This design was run with a modified .lib file in place of the original IHP SG13G2 PDK's. Gate delays, capacitances and power were changed (see the excerpt below), so these are not the results of the original IHP SG13G2. The PDK's .lef, .gds and wire RC files are unchanged.

[src/rtl/muldiv_sequencer_if.sv]
// Handshake bundle between the control unit (master) and the RV32M multiply/divide sequencer.
interface muldiv_sequencer_if #(
   parameter int unsigned XLEN = 32
);
   logic            start;
   logic [2:0]      funct3;
   logic [XLEN-1:0] operand1;
   logic [XLEN-1:0] operand2;
   logic            flush;
   logic [XLEN-1:0] result;
   logic            busy;
   logic            done;
   logic            stall;

   modport master (
      output start, funct3, operand1, operand2, flush,
      input  result, busy, done, stall
   );

   modport slave (
      input  start, funct3, operand1, operand2, flush,
      output result, busy, done, stall
   );
endinterface

[src/rtl/muldiv_sequencer.sv]
// Multi-cycle RV32M sequencer: shift-add multiply, restoring divide, special cases in FIXUP.
// Define MULDIV_FAST_MUL_EN to compute multiplies with a single-cycle wide product instead.
module muldiv_sequencer #(
   parameter int unsigned XLEN    = 32,
   parameter int unsigned COUNT_W = 6
) (
   input logic               clk,
   input logic               rst,
   muldiv_sequencer_if.slave bus
);

   typedef enum logic [1:0] {StIdle, StCalc, StFixup, StDoneS} state_e;

   localparam logic [XLEN-1:0] MinInt = {1'b1, {(XLEN-1){1'b0}}};

   state_e             state_q, state_d;
   logic [2:0]         op_q, op_d;
   logic               neg_q, neg_d;
   logic               special_q, special_d;
   logic [XLEN-1:0]    a_q, a_d;
   logic [XLEN-1:0]    result_q, result_d;
   logic [2*XLEN-1:0]  acc_q, acc_d;
   logic [COUNT_W-1:0] cnt_q, cnt_d;
   logic               busy_q, done_q;

   logic               div_op, sgn1, sgn2, neg1, neg2, div_zero, div_ovf;
   logic [XLEN-1:0]    abs1, abs2, special_val;

   assign div_op   = bus.funct3[2];
   assign sgn1     = (bus.funct3 == 3'b001) | (bus.funct3 == 3'b010) |
                     (bus.funct3 == 3'b100) | (bus.funct3 == 3'b110);
   assign sgn2     = (bus.funct3 == 3'b001) | (bus.funct3 == 3'b100) | (bus.funct3 == 3'b110);
   assign neg1     = sgn1 & bus.operand1[XLEN-1];
   assign neg2     = sgn2 & bus.operand2[XLEN-1];
   assign abs1     = neg1 ? -bus.operand1 : bus.operand1;
   assign abs2     = neg2 ? -bus.operand2 : bus.operand2;
   assign div_zero = div_op & (bus.operand2 == '0);
   assign div_ovf  = div_op & ~bus.funct3[0] & (bus.operand1 == MinInt) & (bus.operand2 == '1);

   always_comb begin
      if (div_zero) special_val = bus.funct3[1] ? bus.operand1 : '1;
      else          special_val = bus.funct3[1] ? '0 : MinInt;
   end

   // acc = {partial product high, multiplier} for multiply, {remainder, dividend/quotient} for divide
   logic [XLEN:0]     mul_sum;
   logic [XLEN:0]     rem_sh;
   logic              div_ge;
   logic [XLEN-1:0]   div_diff;
   logic [2*XLEN-1:0] mul_next, div_next;

   assign mul_sum  = {1'b0, acc_q[2*XLEN-1:XLEN]} + (acc_q[0] ? {1'b0, a_q} : '0);
   assign mul_next = {mul_sum, acc_q[XLEN-1:1]};
   assign rem_sh   = acc_q[2*XLEN-1:XLEN-1];
   assign div_ge   = rem_sh >= {1'b0, a_q};
   assign div_diff = rem_sh[XLEN-1:0] - a_q;
   assign div_next = div_ge ? {div_diff, acc_q[XLEN-2:0], 1'b1}
                            : {rem_sh[XLEN-1:0], acc_q[XLEN-2:0], 1'b0};

   logic [2*XLEN-1:0] prod_mag, prod;
   logic [XLEN-1:0]   quo_mag, rem_mag, quo, rem, fix_val;

`ifdef MULDIV_FAST_MUL_EN
   assign prod_mag = {{XLEN{1'b0}}, a_q} * {{XLEN{1'b0}}, acc_q[XLEN-1:0]};
`else
   assign prod_mag = acc_q;
`endif
   assign prod    = neg_q ? -prod_mag : prod_mag;
   assign quo_mag = acc_q[XLEN-1:0];
   assign rem_mag = acc_q[2*XLEN-1:XLEN];
   assign quo     = neg_q ? -quo_mag : quo_mag;
   assign rem     = neg_q ? -rem_mag : rem_mag;

   always_comb begin
      if (special_q)            fix_val = acc_q[XLEN-1:0];
      else if (op_q == 3'b000)  fix_val = prod[XLEN-1:0];
      else if (!op_q[2])        fix_val = prod[2*XLEN-1:XLEN];
      else if (!op_q[1])        fix_val = quo;
      else                      fix_val = rem;
   end

   always_comb begin
      state_d   = state_q;
      op_d      = op_q;
      neg_d     = neg_q;
      special_d = special_q;
      a_d       = a_q;
      acc_d     = acc_q;
      cnt_d     = cnt_q;
      result_d  = result_q;
      if (bus.flush) begin
         state_d = StIdle;
      end else begin
         unique case (state_q)
            StIdle: begin
               if (bus.start) begin
                  op_d      = bus.funct3;
                  // REM result follows the dividend; everything else follows the sign product
                  neg_d     = (div_op & bus.funct3[1]) ? neg1 : (neg1 ^ neg2);
                  special_d = div_zero | div_ovf;
                  a_d       = div_op ? abs2 : abs1;
                  acc_d     = {{XLEN{1'b0}}, (div_op ? abs1 : abs2)};
                  if (div_zero | div_ovf) begin
                     acc_d   = {{XLEN{1'b0}}, special_val};
                     state_d = StFixup;
                  end
`ifdef MULDIV_FAST_MUL_EN
                  else if (!div_op) begin
                     state_d = StFixup;
                  end
`endif
                  else begin
                     cnt_d   = COUNT_W'(XLEN - 1);
                     state_d = StCalc;
                  end
               end
            end
            StCalc: begin
               acc_d = op_q[2] ? div_next : mul_next;
               if (cnt_q == '0) state_d = StFixup;
               else             cnt_d   = cnt_q - 1'b1;
            end
            StFixup: begin
               result_d = fix_val;
               state_d  = StDoneS;
            end
            StDoneS: begin
               state_d = StIdle;
            end
            default: state_d = StIdle;
         endcase
      end
   end

   always_ff @(posedge clk or posedge rst) begin
      if (rst) begin
         state_q   <= StIdle;
         op_q      <= '0;
         neg_q     <= 1'b0;
         special_q <= 1'b0;
         a_q       <= '0;
         acc_q     <= '0;
         cnt_q     <= '0;
         result_q  <= '0;
         busy_q    <= 1'b0;
         done_q    <= 1'b0;
      end else begin
         state_q   <= state_d;
         op_q      <= op_d;
         neg_q     <= neg_d;
         special_q <= special_d;
         a_q       <= a_d;
         acc_q     <= acc_d;
         cnt_q     <= cnt_d;
         result_q  <= result_d;
         busy_q    <= (state_d != StIdle);
         done_q    <= (state_d == StDoneS);
      end
   end

   assign bus.result = result_q;
   assign bus.busy   = busy_q;
   assign bus.done   = done_q;
   assign bus.stall  = (bus.start & (state_q == StIdle)) | (busy_q & ~done_q);

endmodule

[src/flat_wrapper.sv]
// flat-port wrapper written by rule: the top's interface ports become plain ports
module muldiv_sequencer_flat 
#(
   parameter int unsigned XLEN    = 32,
   parameter int unsigned COUNT_W = 6
)
  (clk, rst, bus_start, bus_funct3, bus_operand1, bus_operand2, bus_flush, bus_result, bus_busy, bus_done, bus_stall);
  muldiv_sequencer_if #(.XLEN(XLEN)) bus_i ();
  input logic clk;
  input logic rst;
  input wire logic [$bits(bus_i.start)-1:0] bus_start;
  input wire logic [$bits(bus_i.funct3)-1:0] bus_funct3;
  input wire logic [$bits(bus_i.operand1)-1:0] bus_operand1;
  input wire logic [$bits(bus_i.operand2)-1:0] bus_operand2;
  input wire logic [$bits(bus_i.flush)-1:0] bus_flush;
  output wire logic [$bits(bus_i.result)-1:0] bus_result;
  output wire logic [$bits(bus_i.busy)-1:0] bus_busy;
  output wire logic [$bits(bus_i.done)-1:0] bus_done;
  output wire logic [$bits(bus_i.stall)-1:0] bus_stall;
  assign bus_i.start = bus_start;
  assign bus_i.funct3 = bus_funct3;
  assign bus_i.operand1 = bus_operand1;
  assign bus_i.operand2 = bus_operand2;
  assign bus_i.flush = bus_flush;
  assign bus_result = bus_i.result;
  assign bus_busy = bus_i.busy;
  assign bus_done = bus_i.done;
  assign bus_stall = bus_i.stall;
  muldiv_sequencer #(.XLEN(XLEN), .COUNT_W(COUNT_W)) u_core (.clk(clk), .rst(rst), .bus(bus_i));
endmodule
[config.mk]
export PLATFORM = ihp-sg13g2
export DESIGN_NAME = muldiv_sequencer_flat
export DESIGN_NICKNAME = d
export VERILOG_FILES = /design/src/rtl/muldiv_sequencer_if.sv /design/src/rtl/muldiv_sequencer.sv /design/src/flat_wrapper.sv
export SDC_FILE = /design/constraint.sdc
export NUM_CORES = 1
export LEC_CHECK = 0
export BUFFER_PORTS_ARGS = -buffer_cell sg13g2_buf_2
export CAP_MARGIN = 10
export CORE_MARGIN = 22
export CORE_UTILIZATION = 27
export DETAILED_ROUTE_END_ITERATION = 10
export LIB_FILES = /design/modified/sg13g2_stdcell_typ_1p20V_25C.lib
export MAX_ROUTING_LAYER = Metal4
export PLACE_DENSITY_LB_ADDON = 0.05
export SLEW_MARGIN = 0
export SYNTH_ARGS = -nofsm -noshare
export SYNTH_HDL_FRONTEND = slang
export SYNTH_SLANG_ARGS = --single-unit
[constraint.sdc]
create_clock -name clk -period 3.6 [get_ports clk]
set_input_delay 0.72 -clock clk [delete_from_list [all_inputs] [get_ports clk]]
set_output_delay 0.72 -clock clk [all_outputs]
set_load 0.05 [all_outputs]
[ihp-sg13g2_excerpts/config.mk]
# From ihp-sg13g2/config.mk (excerpt)
# A value set with ?= is a default, which the design's own settings replace.
export DONT_USE_CELLS += \
sg13g2_lgcp_1 \
sg13g2_sighold \
sg13g2_slgcp_1 \
sg13g2_dfrbp_2
export CORE_MARGIN ?= 17.5
export PLACE_DENSITY ?= 0.65
export MIN_ROUTING_LAYER    ?= Metal2
export MAX_ROUTING_LAYER    ?= Metal5
[ihp-sg13g2_excerpts/tech.lef]
# From ihp-sg13g2/lef/sg13g2_tech.lef (excerpt)
LAYER Metal2
  TYPE ROUTING ;
  DIRECTION VERTICAL ;
  PITCH 0.48 ;
  WIDTH 0.20 ;
END Metal2
LAYER Metal3
  TYPE ROUTING ;
  DIRECTION HORIZONTAL ;
  PITCH 0.42 ;
  WIDTH 0.20 ;
END Metal3
LAYER Metal4
  TYPE ROUTING ;
  DIRECTION VERTICAL ;
  PITCH 0.48 ;
  WIDTH 0.20 ;
END Metal4
LAYER Metal5
  TYPE ROUTING ;
  DIRECTION HORIZONTAL ;
  PITCH 0.42 ;
  WIDTH 0.20 ;
END Metal5
# From ihp-sg13g2/lef/sg13g2_stdcell.lef (excerpt)
SITE CoreSite
  CLASS CORE ;
  SIZE 0.48 BY 3.78 ;
END CoreSite
[ihp-sg13g2_excerpts/setRC.tcl]
# From ihp-sg13g2/setRC.tcl (excerpt)
# Resistance in kohm and capacitance in pF, per um of wire. Final timing uses extracted values instead.
set_layer_rc -layer Metal2 -resistance 2.53519E-03 -capacitance 1.69121E-04
set_layer_rc -layer Metal3 -resistance 1.54329E-03 -capacitance 1.82832E-04
set_layer_rc -layer Metal4 -resistance 6.31424E-04 -capacitance 1.66454E-04
set_layer_rc -layer Metal5 -resistance 6.84051E-04 -capacitance 8.57431E-05
set_wire_rc -signal -resistance 2.07259E-03 -capacitance 1.73072E-04
set_wire_rc -clock -resistance 2.48603E-03 -capacitance 1.44812E-04
[ihp-sg13g2_excerpts/modified/cells.lib]
/* modified .lib: these are not the original PDK's values */
/* An excerpt, not the whole library; the values are the modified ones that the flow read. Cells:
   for some kinds of gate, the type with the most instances after synthesis of run 1. It also covers
   part of the worst setup path after synthesis of run 1. Some of that path's arcs have their delay
   table, with only the index points near the path's slews and loads. Of an arc's conditions, only
   those that set its delay on the path are kept. Further tables are examples, with their first few
   index points only. Everything else is left out. */
/* /design/modified/sg13g2_stdcell_typ_1p20V_25C.lib (modified) */
library (sg13g2_stdcell_typ_1p20V_25C) {
  delay_model : table_lookup;
  capacitive_load_unit (1,pf);
  leakage_power_unit : "1pW";
  time_unit : "1ns";
  voltage_unit : "1V";
  input_threshold_pct_fall : 50;
  input_threshold_pct_rise : 50;
  nom_voltage : 1.2;
  output_threshold_pct_fall : 50;
  output_threshold_pct_rise : 50;
  slew_lower_threshold_pct_fall : 20;
  slew_lower_threshold_pct_rise : 20;
  slew_upper_threshold_pct_fall : 80;
  slew_upper_threshold_pct_rise : 80;
  power_lut_template (POWER_7x7ds1) {
    variable_1 : input_transition_time;
    variable_2 : total_output_net_capacitance;
  }
  lu_table_template (TIMING_DELAY_7x7ds1) {
    variable_1 : input_net_transition;
    variable_2 : total_output_net_capacitance;
  }
  power_lut_template (passive_POWER_7x1ds1) {
    variable_1 : input_transition_time;
  }
  cell (sg13g2_a21oi_1) {
    area : 9.072;
    cell_leakage_power : 132.793;
    pin (Y) {
      direction : "output";
      function : "!((A1*A2)+B1)";
      timing () {
        related_pin : "B1";
        timing_sense : negative_unate;
        timing_type : combinational;
        when : "(A1 * !A2)";
        cell_fall (TIMING_DELAY_7x7ds1) {
          index_1 ("0.0186, 0.0966");
          index_2 ("0.001, 0.0234, 0.039");
          values ( \
            "0.0180315, 0.060226, 0.0883548", \
            "0.0356793, 0.0976236, 0.128208" \
          );
        }
      }
    }
    pin (A1) {
      direction : "input";
      capacitance : 0.00319476;
    }
    pin (A2) {
      direction : "input";
      capacitance : 0.00323246;
    }
    pin (B1) {
      direction : "input";
      capacitance : 0.00305099;
    }
  }
  cell (sg13g2_and2_1) {
    area : 9.072;
    cell_leakage_power : 211.919;
    pin (X) {
      direction : "output";
      function : "(A*B)";
      timing () {
        related_pin : "A";
        timing_sense : positive_unate;
        timing_type : combinational;
        cell_rise (TIMING_DELAY_7x7ds1) {
          index_1 ("0.0186, 0.0966");
          index_2 ("0.001, 0.0234");
          values ( \
            "0.0430934, 0.0878033", \
            "0.0640167, 0.109359" \
          );
        }
      }
    }
    pin (A) {
      direction : "input";
      capacitance : 0.00226288;
    }
    pin (B) {
      direction : "input";
      capacitance : 0.00225715;
    }
  }
  cell (sg13g2_buf_1) {
    area : 7.2576;
    cell_leakage_power : 231.666;
    pin (X) {
      direction : "output";
      function : "A";
    }
    pin (A) {
      direction : "input";
      capacitance : 0.00262553;
    }
  }
  cell (sg13g2_buf_4) {
    area : 14.5152;
    pin (X) {
      direction : "output";
      function : "A";
      timing () {
        related_pin : "A";
        timing_sense : positive_unate;
        timing_type : combinational;
        cell_rise (TIMING_DELAY_7x7ds1) {
          index_1 ("0.0186, 0.0966, 0.174");
          index_2 ("0.001, 0.0936");
          values ( \
            "0.0566902, 0.117178", \
            "0.0900496, 0.151483", \
            "0.113655, 0.177067" \
          );
        }
      }
    }
    pin (A) {
      direction : "input";
      capacitance : 0.00429449;
    }
  }
  cell (sg13g2_dfrbpq_1) {
    area : 48.9888;
    cell_leakage_power : 1123.14;
    pin (Q) {
      direction : "output";
      function : "IQ";
      timing () {
        related_pin : "CLK";
        timing_sense : non_unate;
        timing_type : rising_edge;
        cell_rise (TIMING_DELAY_7x7ds1) {
          index_1 ("0.0186, 0.0966");
          index_2 ("0.001, 0.0234, 0.039");
          values ( \
            "0.139118, 0.197185, 0.235736", \
            "0.172556, 0.231135, 0.269789" \
          );
        }
      }
    }
    pin (CLK) {
      direction : "input";
      capacitance : 0.00307434;
      internal_power () {
        rise_power (passive_POWER_7x1ds1) {
          index_1 ("0.0186, 0.0966");
          values ( \
            "0.00983165, 0.00948784" \
          );
        }
      }
    }
    pin (D) {
      direction : "input";
      capacitance : 0.00157578;
    }
    pin (RESET_B) {
      direction : "input";
      capacitance : 0.00564619;
    }
    ff (IQ,IQN) {
      clear : "RESET_B'";
      clocked_on : "CLK";
      next_state : "D";
    }
  }
  cell (sg13g2_inv_1) {
    area : 5.4432;
    cell_leakage_power : 105.215;
    pin (Y) {
      direction : "output";
      function : "!(A)";
      timing () {
        related_pin : "A";
        timing_sense : negative_unate;
        timing_type : combinational;
        cell_rise (TIMING_DELAY_7x7ds1) {
          index_1 ("0.0186, 0.0966");
          index_2 ("0.001, 0.0234, 0.039");
          values ( \
            "0.0125445, 0.0517871, 0.0781636", \
            "0.0242984, 0.0777012, 0.105129" \
          );
        }
      }
    }
    pin (A) {
      direction : "input";
      capacitance : 0.00309685;
    }
  }
  cell (sg13g2_mux2_1) {
    area : 18.144;
    cell_leakage_power : 270.973;
    pin (X) {
      direction : "output";
      function : "(!S*A0)+(S*A1)";
      timing () {
        related_pin : "A1";
        timing_sense : positive_unate;
        timing_type : combinational;
        cell_fall (TIMING_DELAY_7x7ds1) {
          index_1 ("0.0186, 0.0966, 0.174");
          index_2 ("0.001, 0.0234");
          values ( \
            "0.0688654, 0.121955", \
            "0.0913593, 0.14515", \
            "0.108416, 0.163716" \
          );
        }
      }
    }
    pin (A0) {
      direction : "input";
      capacitance : 0.00286397;
    }
    pin (A1) {
      direction : "input";
      capacitance : 0.00297115;
    }
    pin (S) {
      direction : "input";
      capacitance : 0.00520182;
    }
  }
  cell (sg13g2_nand2_1) {
    area : 7.2576;
    cell_leakage_power : 122.681;
    pin (Y) {
      direction : "output";
      function : "!(A*B)";
    }
    pin (A) {
      direction : "input";
      capacitance : 0.00282821;
    }
    pin (B) {
      direction : "input";
      capacitance : 0.00291856;
    }
  }
  cell (sg13g2_nand3b_1) {
    area : 12.7008;
    pin (Y) {
      direction : "output";
      function : "!(!A_N*B*C)";
      timing () {
        related_pin : "B";
        timing_sense : negative_unate;
        timing_type : combinational;
        cell_fall (TIMING_DELAY_7x7ds1) {
          index_1 ("0.0186, 0.0966");
          index_2 ("0.001, 0.0234, 0.039");
          values ( \
            "0.0359882, 0.123149, 0.182877", \
            "0.0518579, 0.144601, 0.204625" \
          );
        }
      }
    }
    pin (A_N) {
      direction : "input";
      capacitance : 0.00217811;
    }
    pin (B) {
      direction : "input";
      capacitance : 0.00291363;
    }
    pin (C) {
      direction : "input";
      capacitance : 0.00293004;
    }
  }
  cell (sg13g2_nor2_1) {
    area : 7.2576;
    cell_leakage_power : 150.092;
    pin (Y) {
      direction : "output";
      function : "!(A+B)";
    }
    pin (A) {
      direction : "input";
      capacitance : 0.00337515;
    }
    pin (B) {
      direction : "input";
      capacitance : 0.00324016;
    }
  }
  cell (sg13g2_nor4_2) {
    area : 21.7728;
    pin (Y) {
      direction : "output";
      function : "!(A+B+C+D)";
      timing () {
        related_pin : "C";
        timing_sense : negative_unate;
        timing_type : combinational;
        cell_rise (TIMING_DELAY_7x7ds1) {
          index_1 ("0.0186, 0.0966, 0.174");
          index_2 ("0.001, 0.0468");
          values ( \
            "0.0786811, 0.315195", \
            "0.0990419, 0.337661", \
            "0.112729, 0.358549" \
          );
        }
      }
    }
    pin (A) {
      direction : "input";
      capacitance : 0.00639236;
    }
    pin (B) {
      direction : "input";
      capacitance : 0.00634605;
    }
    pin (C) {
      direction : "input";
      capacitance : 0.00629599;
    }
    pin (D) {
      direction : "input";
      capacitance : 0.00614271;
    }
  }
  cell (sg13g2_o21ai_1) {
    area : 9.072;
    cell_leakage_power : 130.439;
    pin (Y) {
      direction : "output";
      function : "!((A1+A2)*B1)";
      timing () {
        related_pin : "A1";
        timing_sense : negative_unate;
        timing_type : combinational;
        cell_rise (TIMING_DELAY_7x7ds1) {
          index_1 ("0.0186, 0.0966, 0.174");
          index_2 ("0.001, 0.0234");
          values ( \
            "0.0554784, 0.18561", \
            "0.0791391, 0.212507", \
            "0.0945237, 0.235525" \
          );
        }
      }
      internal_power () {
        related_pin : "B1";
        rise_power (POWER_7x7ds1) {
          index_1 ("0.0186, 0.0966");
          index_2 ("0.001, 0.0234, 0.039");
          values ( \
            "0.00115651, 0.00150723, 0.00150202", \
            "0.00105178, 0.00134604, 0.00137266" \
          );
        }
      }
    }
    pin (A1) {
      direction : "input";
      capacitance : 0.00289953;
    }
    pin (A2) {
      direction : "input";
      capacitance : 0.00287292;
    }
    pin (B1) {
      direction : "input";
      capacitance : 0.00276028;
    }
  }
  cell (sg13g2_or2_1) {
    area : 9.072;
    cell_leakage_power : 150.512;
    pin (X) {
      direction : "output";
      function : "(A+B)";
    }
    pin (A) {
      direction : "input";
      capacitance : 0.00249344;
    }
    pin (B) {
      direction : "input";
      capacitance : 0.00232009;
    }
  }
  cell (sg13g2_or4_1) {
    area : 14.5152;
    pin (X) {
      direction : "output";
      function : "(A+B+C+D)";
      timing () {
        related_pin : "A";
        timing_sense : positive_unate;
        timing_type : combinational;
        cell_fall (TIMING_DELAY_7x7ds1) {
          index_1 ("0.0186, 0.0966");
          index_2 ("0.001, 0.0234");
          values ( \
            "0.199368, 0.292422", \
            "0.227386, 0.320418" \
          );
        }
      }
    }
    pin (A) {
      direction : "input";
      capacitance : 0.00261373;
    }
    pin (B) {
      direction : "input";
      capacitance : 0.00252212;
    }
    pin (C) {
      direction : "input";
      capacitance : 0.00248903;
    }
    pin (D) {
      direction : "input";
      capacitance : 0.00240611;
    }
  }
  cell (sg13g2_xnor2_1) {
    area : 14.5152;
    cell_leakage_power : 214.244;
    pin (Y) {
      direction : "output";
      function : "!(A^B)";
      timing () {
        related_pin : "A";
        timing_sense : non_unate;
        timing_type : combinational;
        cell_rise (TIMING_DELAY_7x7ds1) {
          index_1 ("0.0186, 0.0966, 0.174");
          index_2 ("0.001, 0.0234, 0.039");
          values ( \
            "0.0484125, 0.165909, 0.245949", \
            "0.0729246, 0.194539, 0.274902", \
            "0.088152, 0.219267, 0.300324" \
          );
        }
      }
      internal_power () {
        related_pin : "B";
        rise_power (POWER_7x7ds1) {
          index_1 ("0.0186, 0.0966, 0.174");
          index_2 ("0.001, 0.0234, 0.039");
          values ( \
            "0.00612509, 0.00609963, 0.00596067", \
            "0.00586545, 0.00598684, 0.00595734", \
            "0.00586975, 0.00599758, 0.00595523" \
          );
        }
      }
    }
    pin (A) {
      direction : "input";
      capacitance : 0.0053407;
    }
    pin (B) {
      direction : "input";
      capacitance : 0.00483389;
    }
  }
}
The following results are with the modified .lib, not the original.
Yosys cells after proc, flatten, opt, wreduce, memory -nomap -nowiden
Index checks and enable logic that the tools add are counted.

Equal/unequal tests: 13. Add/subtract/negate cells: 8. Reductions and logical operators: 10. Order comparisons: 1. Bitwise operators: 20. Muxes and demuxes: 30.

Operator list (number): $mux 32 (15); $mux 64 (4); $neg 32->32 (4); $pmux 64 s2 (1); $eq 32x32->1 const B (2); $neg 64->64 (1); $add 32x33->33 (1); $ge 33x32->1 (1); $logic_not 32->1 (1); $sub 32x32->32 (1); $mux 6 (3); $pmux 6 s2 (1); $and 1x1->1 (9); $mux 2 (4); $pmux 2 s4 (1); $or 1x1->1 (7); $eq 2x2->1 const B (3); $eq 3x3->1 const B (2); $logic_not 6->1 (1); $ne 2x2->1 const B (3); $reduce_and 3->1 (2); $sub 6x1->6 const B (1); $reduce_and 5->1 (1); $reduce_bool 2->1 (2); 9 further kinds (11).

Register bits after elaboration: 143. Logic and storage cells: 92.

Logic depth before layout (Yosys ltp)
Gate-level depths: netlist of run 1.

Depth after elaboration: 10. Gate-level depth with buffers: 20. Depth with buffers taken out: 13.

Worst setup path before layout of run 1
Ideal clock, no wire load.

Path type: input to register. Start: input port bus_operand1[1]. End: register u_core.acc_q[6]. Required time: 3.494 ns. Arrival time: 2.381 ns. Stages: 18. Setup time: 0.106 ns. Slack: 1.113 ns. Path through: buf_8 > or4_1 > buf_4 > nor4_2 > nand4_1 > nor4_2 > buf_4 > nand3b_1 > or2_1 > buf_4 > nor4_2 > nor2b_2 > a21oi_2 > buf_8 > buf_4 > a221oi_1 > a21oi_1 > mux2_1.

Longest elaborated chain between the ends: 7. Elaborated cells on any way between the ends: 10.

Ends and longest elaborated chain: from (decl) (line flat_wrapper.sv:13) `input wire logic [$bits(bus_i.operand1)-1:0] bus_operand1;`; parallel branches: the longest is 4 deep, another holds $neg 32->32; $mux 32 (*) (line muldiv_sequencer.sv:103) `if (div_zero | div_ovf) begin`; $mux 64 (*) (line muldiv_sequencer.sv:96) `if (bus.start) begin`; $pmux 64 s2 (*) (line muldiv_sequencer.sv:94) `unique case (state_q)`; to (signal assigned) (line muldiv_sequencer.sv:142) `acc_q <= '0;`; to (signal assigned) (line muldiv_sequencer.sv:153) `acc_q <= acc_d;`; to (decl) (line muldiv_sequencer.sv:22) `logic [2*XLEN-1:0] acc_q, acc_d;`.

Every way passes the cells marked *. The select of a mux whose other input is x is not followed. A chain may end at the register's enable or synchronous reset.

Worst setup path in the final report of run 1
Start: input port bus_operand1[1]. End: register u_core.acc_q[1].

The elaborated chain is that of the path after synthesis.

The excerpt's cells in the synthesized netlist of run 1
Instances and area: o21ai_1 (number 348, area 3157.1 um2); nand2_1 (number 315, area 2286.1 um2); buf_1 (number 265, area 1923.3 um2); nor2_1 (number 207, area 1502.3 um2); a21oi_1 (number 203, area 1841.6 um2); xnor2_1 (number 176, area 2554.7 um2); dfrbpq_1 (number 143, area 7005.4 um2); inv_1 (number 96, area 522.5 um2); mux2_1 (number 56, area 1016.1 um2); and2_1 (number 32, area 290.3 um2); or2_1 (number 26, area 235.9 um2); nand3b_1 (number 22, area 279.4 um2); buf_4 (number 17, area 246.8 um2); or4_1 (number 11, area 159.7 um2); nor4_2 (number 7, area 152.4 um2); types not in the excerpt (18) (number 602, area 6725.9 um2); all cells (number 2526, area 29899.4 um2).

Slew, load and delay along the worst setup path after synthesis of run 1
Ideal clock, no wire load.

Path type: input to register. Arrival at the input port: 0.7200 ns.

Arcs: buf_8 (timing arc A -> X, edge in and out fall -> fall, input slew 0.0000 ns, fanout 5, output load 0.0163 pF, cell delay 0.0476 ns); or4_1 (timing arc A -> X, edge in and out fall -> fall, input slew 0.0169 ns, fanout 1, output load 0.0041 pF, cell delay 0.2117 ns); buf_4 (timing arc A -> X, edge in and out fall -> fall, input slew 0.0488 ns, fanout 4, output load 0.0153 pF, cell delay 0.0696 ns); nor4_2 (timing arc C -> Y, edge in and out fall -> rise, input slew 0.0222 ns, fanout 3, output load 0.0094 pF, cell delay 0.1232 ns); nand4_1 (timing arc B -> Y, edge in and out rise -> fall, input slew 0.1213 ns, fanout 3, output load 0.0122 pF, cell delay 0.1261 ns); nor4_2 (timing arc C -> Y, edge in and out fall -> rise, input slew 0.1117 ns, fanout 1, output load 0.0045 pF, cell delay 0.1199 ns); buf_4 (timing arc A -> X, edge in and out rise -> rise, input slew 0.0926 ns, fanout 8, output load 0.0255 pF, cell delay 0.1045 ns); nand3b_1 (timing arc B -> Y, edge in and out rise -> fall, input slew 0.0359 ns, fanout 2, output load 0.0051 pF, cell delay 0.0555 ns); or2_1 (timing arc B -> X, edge in and out fall -> fall, input slew 0.0456 ns, fanout 1, output load 0.0041 pF, cell delay 0.1136 ns); buf_4 (timing arc A -> X, edge in and out fall -> fall, input slew 0.0339 ns, fanout 4, output load 0.0146 pF, cell delay 0.0634 ns); nor4_2 (timing arc D -> Y, edge in and out fall -> rise, input slew 0.0214 ns, fanout 2, output load 0.0064 pF, cell delay 0.0823 ns); nor2b_2 (timing arc B_N -> Y, edge in and out rise -> rise, input slew 0.0999 ns, fanout 2, output load 0.0095 pF, cell delay 0.1229 ns); a21oi_2 (timing arc A2 -> Y, edge in and out rise -> fall, input slew 0.0506 ns, fanout 1, output load 0.0098 pF, cell delay 0.0580 ns); buf_8 (timing arc A -> X, edge in and out fall -> fall, input slew 0.0550 ns, fanout 7, output load 0.0301 pF, cell delay 0.0726 ns); buf_4 (timing arc A -> X, edge in and out fall -> fall, input slew 0.0224 ns, fanout 10, output load 0.0317 pF, cell delay 0.0685 ns); a221oi_1 (timing arc A1 -> Y, edge in and out fall -> rise, input slew 0.0311 ns, fanout 1, output load 0.0031 pF, cell delay 0.1056 ns); a21oi_1 (timing arc B1 -> Y, edge in and out rise -> fall, input slew 0.0891 ns, fanout 1, output load 0.0029 pF, cell delay 0.0391 ns); mux2_1 (timing arc A1 -> X, edge in and out fall -> fall, input slew 0.0435 ns, fanout 1, output load 0.0016 pF, cell delay 0.0774 ns).

Arrival time: 2.3814 ns. Required time: 3.4943 ns. Slack: 1.1130 ns.

The following results are with the modified .lib, not the original.
==> results of run 1 <==
-- final cells by class --
| type | instances | share of cell area |
|---|---|---|
| sequential | 143 | 0.215 |
| clock inverter | 15 | 0.00251 |
| inverter | 96 | 0.0160 |
| clock buffer | 49 | 0.0682 |
| timing repair buffer | 368 | 0.0885 |
| multi-input combinational | 1974 | 0.610 |
-- kinds of logic (layout without fill, tap and decap cells) --
family	Yosys count	in the layout	share of synthesized area
flops	143	143	0.234
mux	56	56	0.0340
simple gates	958	958	0.274
compound gates	731	731	0.245
buf+inv	409	528	0.101
xor+xnor	229	229	0.111
-- worst min-delay path: cells and delay by family, from the launching register on --
| kind | cells | cell delay, ns |
|---|---|---|
| flops | 1 | 0.15 |
| simple gates | 1 | 0.02 |
| compound gates | 1 | 0.03 |
-- final timing paths --
path,start,end,slack [ns],cells past startpoint
setup / recovery,bus_operand1[1],u_core.acc_q[1]$_DFFE_PP0P_,0.91,15
hold / removal,u_core.bus.result[22]$_DFFE_PP0P_,u_core.bus.result[22]$_DFFE_PP0P_,0.23,2
setup reg to reg,u_core.a_q[0]$_DFFE_PP0P_,u_core.acc_q[47]$_DFFE_PP0P_,1.05,14
hold reg to reg,u_core.bus.result[22]$_DFFE_PP0P_,u_core.bus.result[22]$_DFFE_PP0P_,0.23,2
max in group asynchronous,rst,u_core.bus.result[9]$_DFFE_PP0P_,2.02,6
min in group asynchronous,rst,u_core.bus.result[12]$_DFFE_PP0P_,0.75,2
-- sequential cells by signal, indices dropped and copies added (netlist names) --
register / cells
u_core.cnt_q: 6
u_core.a_q: 32
u_core.bus.done: 1
u_core.neg_q: 1
u_core.state_q: 2
u_core.acc_q: 64
u_core.bus.result: 32
u_core.bus.busy: 1
u_core.op_q: 3
u_core.special_q: 1
-- power by group --
| group | total (mW) | switching [mW] | internal [mW] |
|---|---|---|---|
| registers | 3.02 | 0.556 | 2.47 |
| clock network | 2.33 | 0.817 | 1.51 |
| logic | 5.49 | 3.63 | 1.86 |
| total | 10.8 | 5.01 | 5.83 |
-- synthesized netlist by cell type --
cell and instances:
or3_1 13, a21oi_2 2, dfrbpq_1 143, nor3_1 51
nand3b_1 22, nor4_1 32, or4_1 11, a22oi_1 51
buf_8 4, or2_1 26, nand2b_1 86, o21ai_1 348
buf_2 27, buf_1 265, nor4_2 7, xor2_1 53
a221oi_1 79, nand2_1 315, and4_1 1, nor3_2 1
and3_1 15, nor2_1 207, a21oi_1 203, nor2b_1 38
and2_1 32, nand3_1 80, nor2b_2 1, xnor2_1 176
mux2_1 56, a21o_1 48, buf_4 17, inv_1 96
nand4_1 20
-- routing by layer --
metal,part of all wire,track usage,up-vias
Metal1,-,-,8941
Metal4,0.026,0.00336,0
Metal2,0.51,0.208,8452
Metal3,0.47,0.149,328
Metal5,0,-,-
-- through the flow --
| stage | power, mW | std cells | utilization | setup slack (ns) |
|---|---|---|---|---|
| finish | 10.8 | 2645 | 0.298 | 0.908 |
| global route | 11.7 | 2645 | 0.298 | 0.730 |
| CTS | 10.9 | 2645 | 0.298 | 0.935 |
| detailed placement | 8.51 | 2581 | 0.277 | 0.627 |
| global placement | 8.52 | 2581 | 0.277 | 0.658 |
| floorplan | 6.82 | 2526 | - | 1.06 |
==> results.toml, run 1 <==
[worst_setup_path]
cp_common_cell = "nor4_2"
cp_cell_sequence = "buf_2 -> or4_1 -> nor4_2 -> nand4_1 -> nor4_2 -> nand3b_1 -> or2_1 -> nor4_2 -> nor2b_2 -> a21oi_2 -> buf_4 -> buf_1 -> a221oi_1 -> a21oi_1 -> mux2_1"
crit_buf_inv = 3
cp_max_fo = 8
worst_setup_path_start_kind = "input pin"
crit_path_max_incr_delay_ns = 0.32
cp_slowest_cell = "or4_1"
cp.arrival_ns = 2.83
cp_top_family = "simple AND/OR/NAND/NOR gates"
path_class = "in2reg"
end_kind = "flop"
required_ns = 3.74

[floorplan]
initial_utilization = 0.273
num_io_pins = 106
tap_cells = 0
rows = 87
dieArea_mm2 = 0.142
die_w_um = 377
core_mm2 = 0.109
die_h_um = 377

[timing]
fmax_mhz = 372
min_period_ns = 2.69
setup-violations-final = 0
rsz0062_at_grt = "no"
hold_violations = 0
maxSlewViolCount = 0
slew_headroom = 0.820
drv_fanout = 1
fin_skew_ns = 0.0326
tightestPinTransition_ns = 0.450
fin_hold_ws_ns = 0.231
finalCritPeriodShare = 0.748
timing.setup.tns_ns = 0

[routing]
routed_wl_mm = 97.2
drtIter0Drc = 1016
drc_errors = 0
wl_metal4_mm = 2.49
wl_metal2_mm = 49.5
dr.pass1.iters = 4
viasPerCell = 6.70
ant_nets = 0
vias = 17721
wire_per_inst_um = 36.8
metal3_length_mm = 45.3

[yosys]
ys_seq_area_frac = 0.234
yosys_register_bits = 143
synthesis.nets = 2597
postSynthAreaPerCell_um2 = 11.8
syn-instance-count = 2526
synth-warning-count = 1
synthTopCellsByArea = "dfrbpq_1 23%, o21ai_1 11%, xnor2_1 8.5%"
syn_area_mm2 = 0.0299
synth_top_cell_by_area = "dfrbpq_1"
synth.distinct_cells = 33
synth_top_area_frac = 0.234

[final_layout]
layout-drive-gt1-share = 0.0650
syn2layout_area_growth_pct = 8.96
fill_cells = 7672
diodes = 0
final_cell_mix = "348 x o21ai_1, 315 x nand2_1, 256 x buf_1"
final_common_cell = "o21ai_1"
regArea_mm2 = 0.00701
final_nets = 2703
fin_area_mm2 = 0.0326
multi_input_area_mm2 = 0.0199

[clocking]
cts_setup_buffers = 0
cts_max_level = 5
numCtsBuffers = 49
hold_buffers = 0
cts_tree = "done"
cts_sinks = 143
clkLatencyLatePin_ns = 0.27
cts_buffer_depth = 3
cts_root_buf = "buf_16"
clk_pin_slew_ns = 0.02
cts_resized = 0

[power_and_ir_drop]
leakage_nw = 7340
powerDensity_mw_per_mm2 = 333
irDropWorstVdd_mv = 7.89

[place]
dp_hpwl_mm = 81.8
placed_cell_area_mm2 = 0.0303
port_buffers = 105
globalplace.congestion = 0.642

[global_route]
overflow = 0
grt_pass1_wl_mm = 141
grtUsageTotal = 0.122
grt_pass1_vias = 18294
grt_max_degree = 17
antenna_found_initial = 0

[min_path]
hp-class = "reg2reg"

[outcome]
status = "complete, but fails checks"
failed_checks = "fanout limit"

[run]
cap_violations = 0
Power figures use the tool's default switching activity.
==> run 2, diff against run 1 <==
clock period = 2.19 ns   (was 3.6 ns; I/O delays follow)
The following results are with the modified .lib, not the original.
==> results.toml, run 2 (synthesis gave the netlist of run 1 again) <==
[global_route]
grt_pass1_vias = 18816
antenna_found_initial = 0
grt_max_degree = 17
overflow = 0
grtUsageTotal = 0.127
grt_pass1_wl_mm = 147

[timing]
finalCritPeriodShare = 0.927
fin_skew_ns = 0.0153
fmax_mhz = 493
tightestPinTransition_ns = 0.462
maxSlewViolCount = 0
slew_headroom = 0.816
hold_violations = 0
setup-violations-final = 0
rsz0062_at_grt = "no"
drv_fanout = 1
min_period_ns = 2.03

[floorplan]
initial_utilization = 0.273
dieArea_mm2 = 0.142
tap_cells = 0
rows = 87
num_io_pins = 106
die_h_um = 377
core_mm2 = 0.109
die_w_um = 377

[outcome]
failed_checks = "fanout limit"
status = "complete, but fails checks"

[worst_setup_path]
regToRegSetupSlack_ns = 0.16
path_class = "reg2reg"
required_ns = 2.33
worst_setup_path_start_kind = "flop"
cp.arrival_ns = 2.17
r2r-end = "u_core.bus.result[22]$_DFFE_PP0P_"
cp_max_fo = 6
end_kind = "flop"
r2r_start = "u_core.acc_q[3]$_DFFE_PP0P_"
worst-r2r-cell-count = 13

[routing]
metal3_length_mm = 47.2
routed_wl_mm = 101
wl_metal2_mm = 51.0
wl_metal4_mm = 3.03
vias = 18350
drtIter0Drc = 1034
wire_per_inst_um = 36.3
ant_nets = 0
dr.pass1.iters = 5
drc_errors = 0
viasPerCell = 6.57

[final_layout]
layout-drive-gt1-share = 0.0831
fin_area_mm2 = 0.0339
syn2layout_area_growth_pct = 13.4
diodes = 0
final_cell_mix = "348 x o21ai_1, 346 x buf_1, 315 x nand2_1"
final_common_cell = "o21ai_1"
final_nets = 2850
largest_register = "u_core.acc_q"
fin_util = 0.310
largest_register_ffs = 64

[clocking]
cts_buffer_depth = 3
numCtsBuffers = 49
cts_root_buf = "buf_16"
cts_max_level = 5
cts_tree = "done"
cts_sinks = 143
clkLatencyLatePin_ns = 0.26
hold_buffers = 0
clk_pin_slew_ns = 0.02

[power_and_ir_drop]
irDropWorstVdd_mv = 12.8
leakage_nw = 7240
powerDensity_mw_per_mm2 = 543

[min_path]
hp-class = "reg2reg"
min-delay-start = "u_core.bus.result[24]$_DFFE_PP0P_"
min_path_cells = 2
hold_end = "u_core.bus.result[24]$_DFFE_PP0P_"

[place]
placed_cell_area_mm2 = 0.0316
dp_hpwl_mm = 85.8
port_buffers = 105
globalplace.congestion = 0.641

[run]
cap_violations = 0
## run 2: what timing repair did
item / in CTS / in global routing
setup buffers: 0 / 4
resized for setup: 0 / 4
setup endpoints to repair: 0 / 30
hold endpoints to repair: 0 / 0
## run 2: how the worst max path moves through the flow
stage                     slack, ns                   startpoint  cells after the start                                end
after CTS                      0.05  u_core.acc_q[0]$_DFFE_PP0P_                     14  u_core.bus.result[18]$_DFFE_PP0P_
after detailed placement      -0.09              bus_operand1[1]                     18        u_core.acc_q[6]$_DFFE_PP0P_
after global placement        -0.08              bus_operand1[1]                     18        u_core.acc_q[1]$_DFFE_PP0P_
final                          0.16  u_core.acc_q[3]$_DFFE_PP0P_                     13  u_core.bus.result[22]$_DFFE_PP0P_
after floorplan              -0.003              bus_operand1[1]                     18        u_core.acc_q[1]$_DFFE_PP0P_
after global routing          0.008    u_core.a_q[1]$_DFFE_PP0P_                     17       u_core.acc_q[60]$_DFFE_PP0P_
## run 2: worst max-delay path, cell delays in order, from the launching register on
cell and delay (ns):
dfrbpq_1 0.16, nor4_2 0.16, nand4_1 0.11, or4_1 0.23, buf_4 0.07, nand3b_1 0.08
or3_1 0.20, or3_1 0.18, buf_1 0.10, nand2_1 0.10, buf_1 0.11, a22oi_1 0.09
a221oi_1 0.25, o21ai_1 0.08
## run 2: power breakdown
group,total (mW),internal (mW),switching [mW]
Combinational,9.66,3.36,6.30
Clock,3.87,2.48,1.38
Sequential,4.87,4.06,0.809
Total,18.4,9.90,8.50
## run 2: routing by layer
metal,share of wire,global-route usage
Metal2,0.50,0.215
Metal5,0,-
Metal3,0.47,0.155
Metal4,0.030,0.00404
## run 2: metrics by stage
stage                     hold WS [ns]  setup slack, ns  power, mW  TNS [ns]  std cells
after global routing             0.256          0.00782       19.9         0       2792
after global placement           0.236          -0.0807       14.5     -1.70       2724
final                            0.235            0.160       18.4         0       2792
after detailed placement         0.236          -0.0853       14.5     -1.80       2724
after CTS                        0.240           0.0517       18.5         0       2788
after floorplan                  0.231         -0.00277       11.2  -0.00277       2526
## run 2: cell type report
class / instances / area [um2]
fillers: 7682 / 75500
multi-input cells: 1974 / 19900
flip-flops and latches: 143 / 7010
repair buffers: 515 / 4210
clock buffers: 49 / 2220
inverters: 96 / 524
clock inverters: 15 / 81.6
==> run 3, diff against run 2 <==
ABC_AREA = 1   (was unset)
The following results are with the modified .lib, not the original.
==> results.toml, run 3 <==
[outcome]
status = "complete, but fails checks"
failed_checks = "fanout limit"

[clocking]
cts_buffer_depth = 3
cts_max_level = 5
numCtsBuffers = 49
clk_pin_slew_ns = 0.02
clkLatencyLatePin_ns = 0.26
cts_sinks = 143
cts_tree = "done"
cts_root_buf = "buf_16"

[floorplan]
die_h_um = 375
dieArea_mm2 = 0.141
initial_utilization = 0.272
die_w_um = 375
rows = 87
num_io_pins = 106
core_mm2 = 0.109
tap_cells = 0

[routing]
viasPerCell = 5.91
drc_errors = 0
ant_nets = 0
routed_wl_mm = 104
drtIter0Drc = 1094
wire_per_inst_um = 32.1
dr.pass1.iters = 6
vias = 19083

[worst_setup_path]
cp_top_family = "simple AND/OR/NAND/NOR gates"
end_kind = "flop"
crit_path_max_incr_delay_ns = 0.18
required_ns = 2.34
cp_slowest_cell = "dfrbpq_2"
cp_common_cell = "inv_2"
crit_buf_inv = 15
cp_max_fo = 6
worst_setup_path_start_kind = "flop"
cp.arrival_ns = 2.34
path_class = "reg2reg"

[final_layout]
final_cell_mix = "811 x nand2_1, 449 x buf_1, 370 x nand3_1"
fin_area_mm2 = 0.0352
largest_register = "u_core.acc_q"
final_nets = 3285
fill_cells = 7690
diodes = 0
largest_register_ffs = 64
layout-drive-gt1-share = 0.142
final_common_cell = "nand2_1"
fin_util = 0.323
syn2layout_area_growth_pct = 18.7

[yosys]
synth-warning-count = 1
syn_area_mm2 = 0.0296
synthesis.nets = 2800
synth_common_cells = "908 x nand2_1, 370 x nand3_1, 344 x inv_1, 254 x o21ai_1, 143 x dfrbpq_1"
yosys_register_bits = 143
synthTopCellsByArea = "dfrbpq_1 24%, nand2_1 22%, nand3_1 11%"
synth_most_common_cell = "nand2_1"
syn-instance-count = 2729
synth_top_area_frac = 0.236
ys_seq_area_frac = 0.236
synth.distinct_cells = 35
synthFlopType = "dfrbpq_1"
synth_top_cell_by_area = "dfrbpq_1"
postSynthAreaPerCell_um2 = 10.9

[timing]
min_period_ns = 2.18
fmax_mhz = 458
setup-violations-final = 0
maxSlewViolCount = 0
hold_violations = 0
finalCritPeriodShare = 0.997
rsz0062_at_grt = "yes"
slew_headroom = 0.853
fin_skew_ns = 0.0250
final.setup.worst_slack_ns = 0.00603
drv_fanout = 1
fin_hold_ws_ns = 0.219
tightestPinTransition_ns = 0.370

[run]
cap_violations = 0

[place]
pre_cts_slack_ns = -0.173
dp_hpwl_mm = 88.9
placed_cell_area_mm2 = 0.0313
port_buffers = 105
globalplace.congestion = 0.679

[global_route]
overflow = 0
grt_pass1_wl_mm = 149
grtUsageTotal = 0.131
grt_max_degree = 17
grt_pass1_vias = 18989
antenna_found_initial = 1

[power_and_ir_drop]
irDropWorstVdd_mv = 17.2
power_mw = 16.9
leakage_nw = 7140
powerDensity_mw_per_mm2 = 480

[min_path]
hp-class = "reg2reg"
==> run 3: layer usage <==
metal   GRT usage  up-vias  wire (um)
Metal1          -     9700          -
Metal4    0.00367        0       5000
Metal2      0.227     8836      51800
Metal3      0.157      547      47000
Metal5          -        -          0
==> run 3: through the flow <==
step,cells,TNS (ns)
after floorplan,2729,0
after global placement,3049,-4.11
after detailed placement,3049,-5.65
after CTS,3181,-0.00594
after global routing,3227,-6.14
final,3227,0
==> run 3: repair_timing <==
item,4_1_cts,5_1_grt
pin swaps,7,64
endpoints found under the setup margin,16,87
setup buffers,69,64
hold buffers,0,0
resized for setup,12,160
endpoints found under the hold margin,0,0
==> run 3: logic make-up (layout without fill, tap and decap cells) <==
| group | Yosys count | after routing | synth area share |
|---|---|---|---|
| multiplexers | 16 | 16 | 0.00979 |
| AND/OR/NAND/NOR | 1502 | 1502 | 0.412 |
| flip-flops | 143 | 143 | 0.236 |
| buffers and inverters | 591 | 1089 | 0.165 |
| XOR/XNOR | 122 | 122 | 0.0597 |
| AO/OA/AOI/OAI | 355 | 355 | 0.118 |
==> run 3: worst min-delay path: cells and delay by family (launching register included) <==
family	cells	cell delay, ns
buf+inv	1	0.01
flops	1	0.15
simple gates	1	0.03
==> run 3: power breakdown <==
group	switching, mW	internal (mW)	total [mW]
Clock	1.32	2.48	3.81
Combinational	5.42	3.10	8.52
Sequential	0.649	3.92	4.57
==> run 3: path summary, 6_finish.rpt <==
| check | from | to | depth (start not counted) | slack (ns) |
|---|---|---|---|---|
| worst max-delay path | u_core.acc_q[2]$_DFFE_PP0P_ | u_core.bus.result[6]$_DFFE_PP0P_ | 40 | 0.006 |
| worst min-delay path | u_core.cnt_q[5]$_DFFE_PP0P_ | u_core.cnt_q[5]$_DFFE_PP0P_ | 2 | 0.22 |
| worst max register to register | u_core.acc_q[2]$_DFFE_PP0P_ | u_core.bus.result[6]$_DFFE_PP0P_ | 40 | 0.006 |
| worst min register to register | u_core.cnt_q[5]$_DFFE_PP0P_ | u_core.cnt_q[5]$_DFFE_PP0P_ | 2 | 0.22 |
| max in group asynchronous | rst | u_core.a_q[16]$_DFFE_PP0P_ | 5 | 1.21 |
| min in group asynchronous | rst | u_core.cnt_q[0]$_DFFE_PP0P_ | 2 | 0.43 |
==> run 3: cell type report <==
class | count | area [um2] | area share
multi-input cells | 1995 | 18100 | 0.515
flip-flops and latches | 143 | 7020 | 0.199
repair buffers | 613 | 5250 | 0.149
inverters | 412 | 2510 | 0.0715
clock buffers | 49 | 2220 | 0.0632
clock inverters | 15 | 81.6 | 0.00232
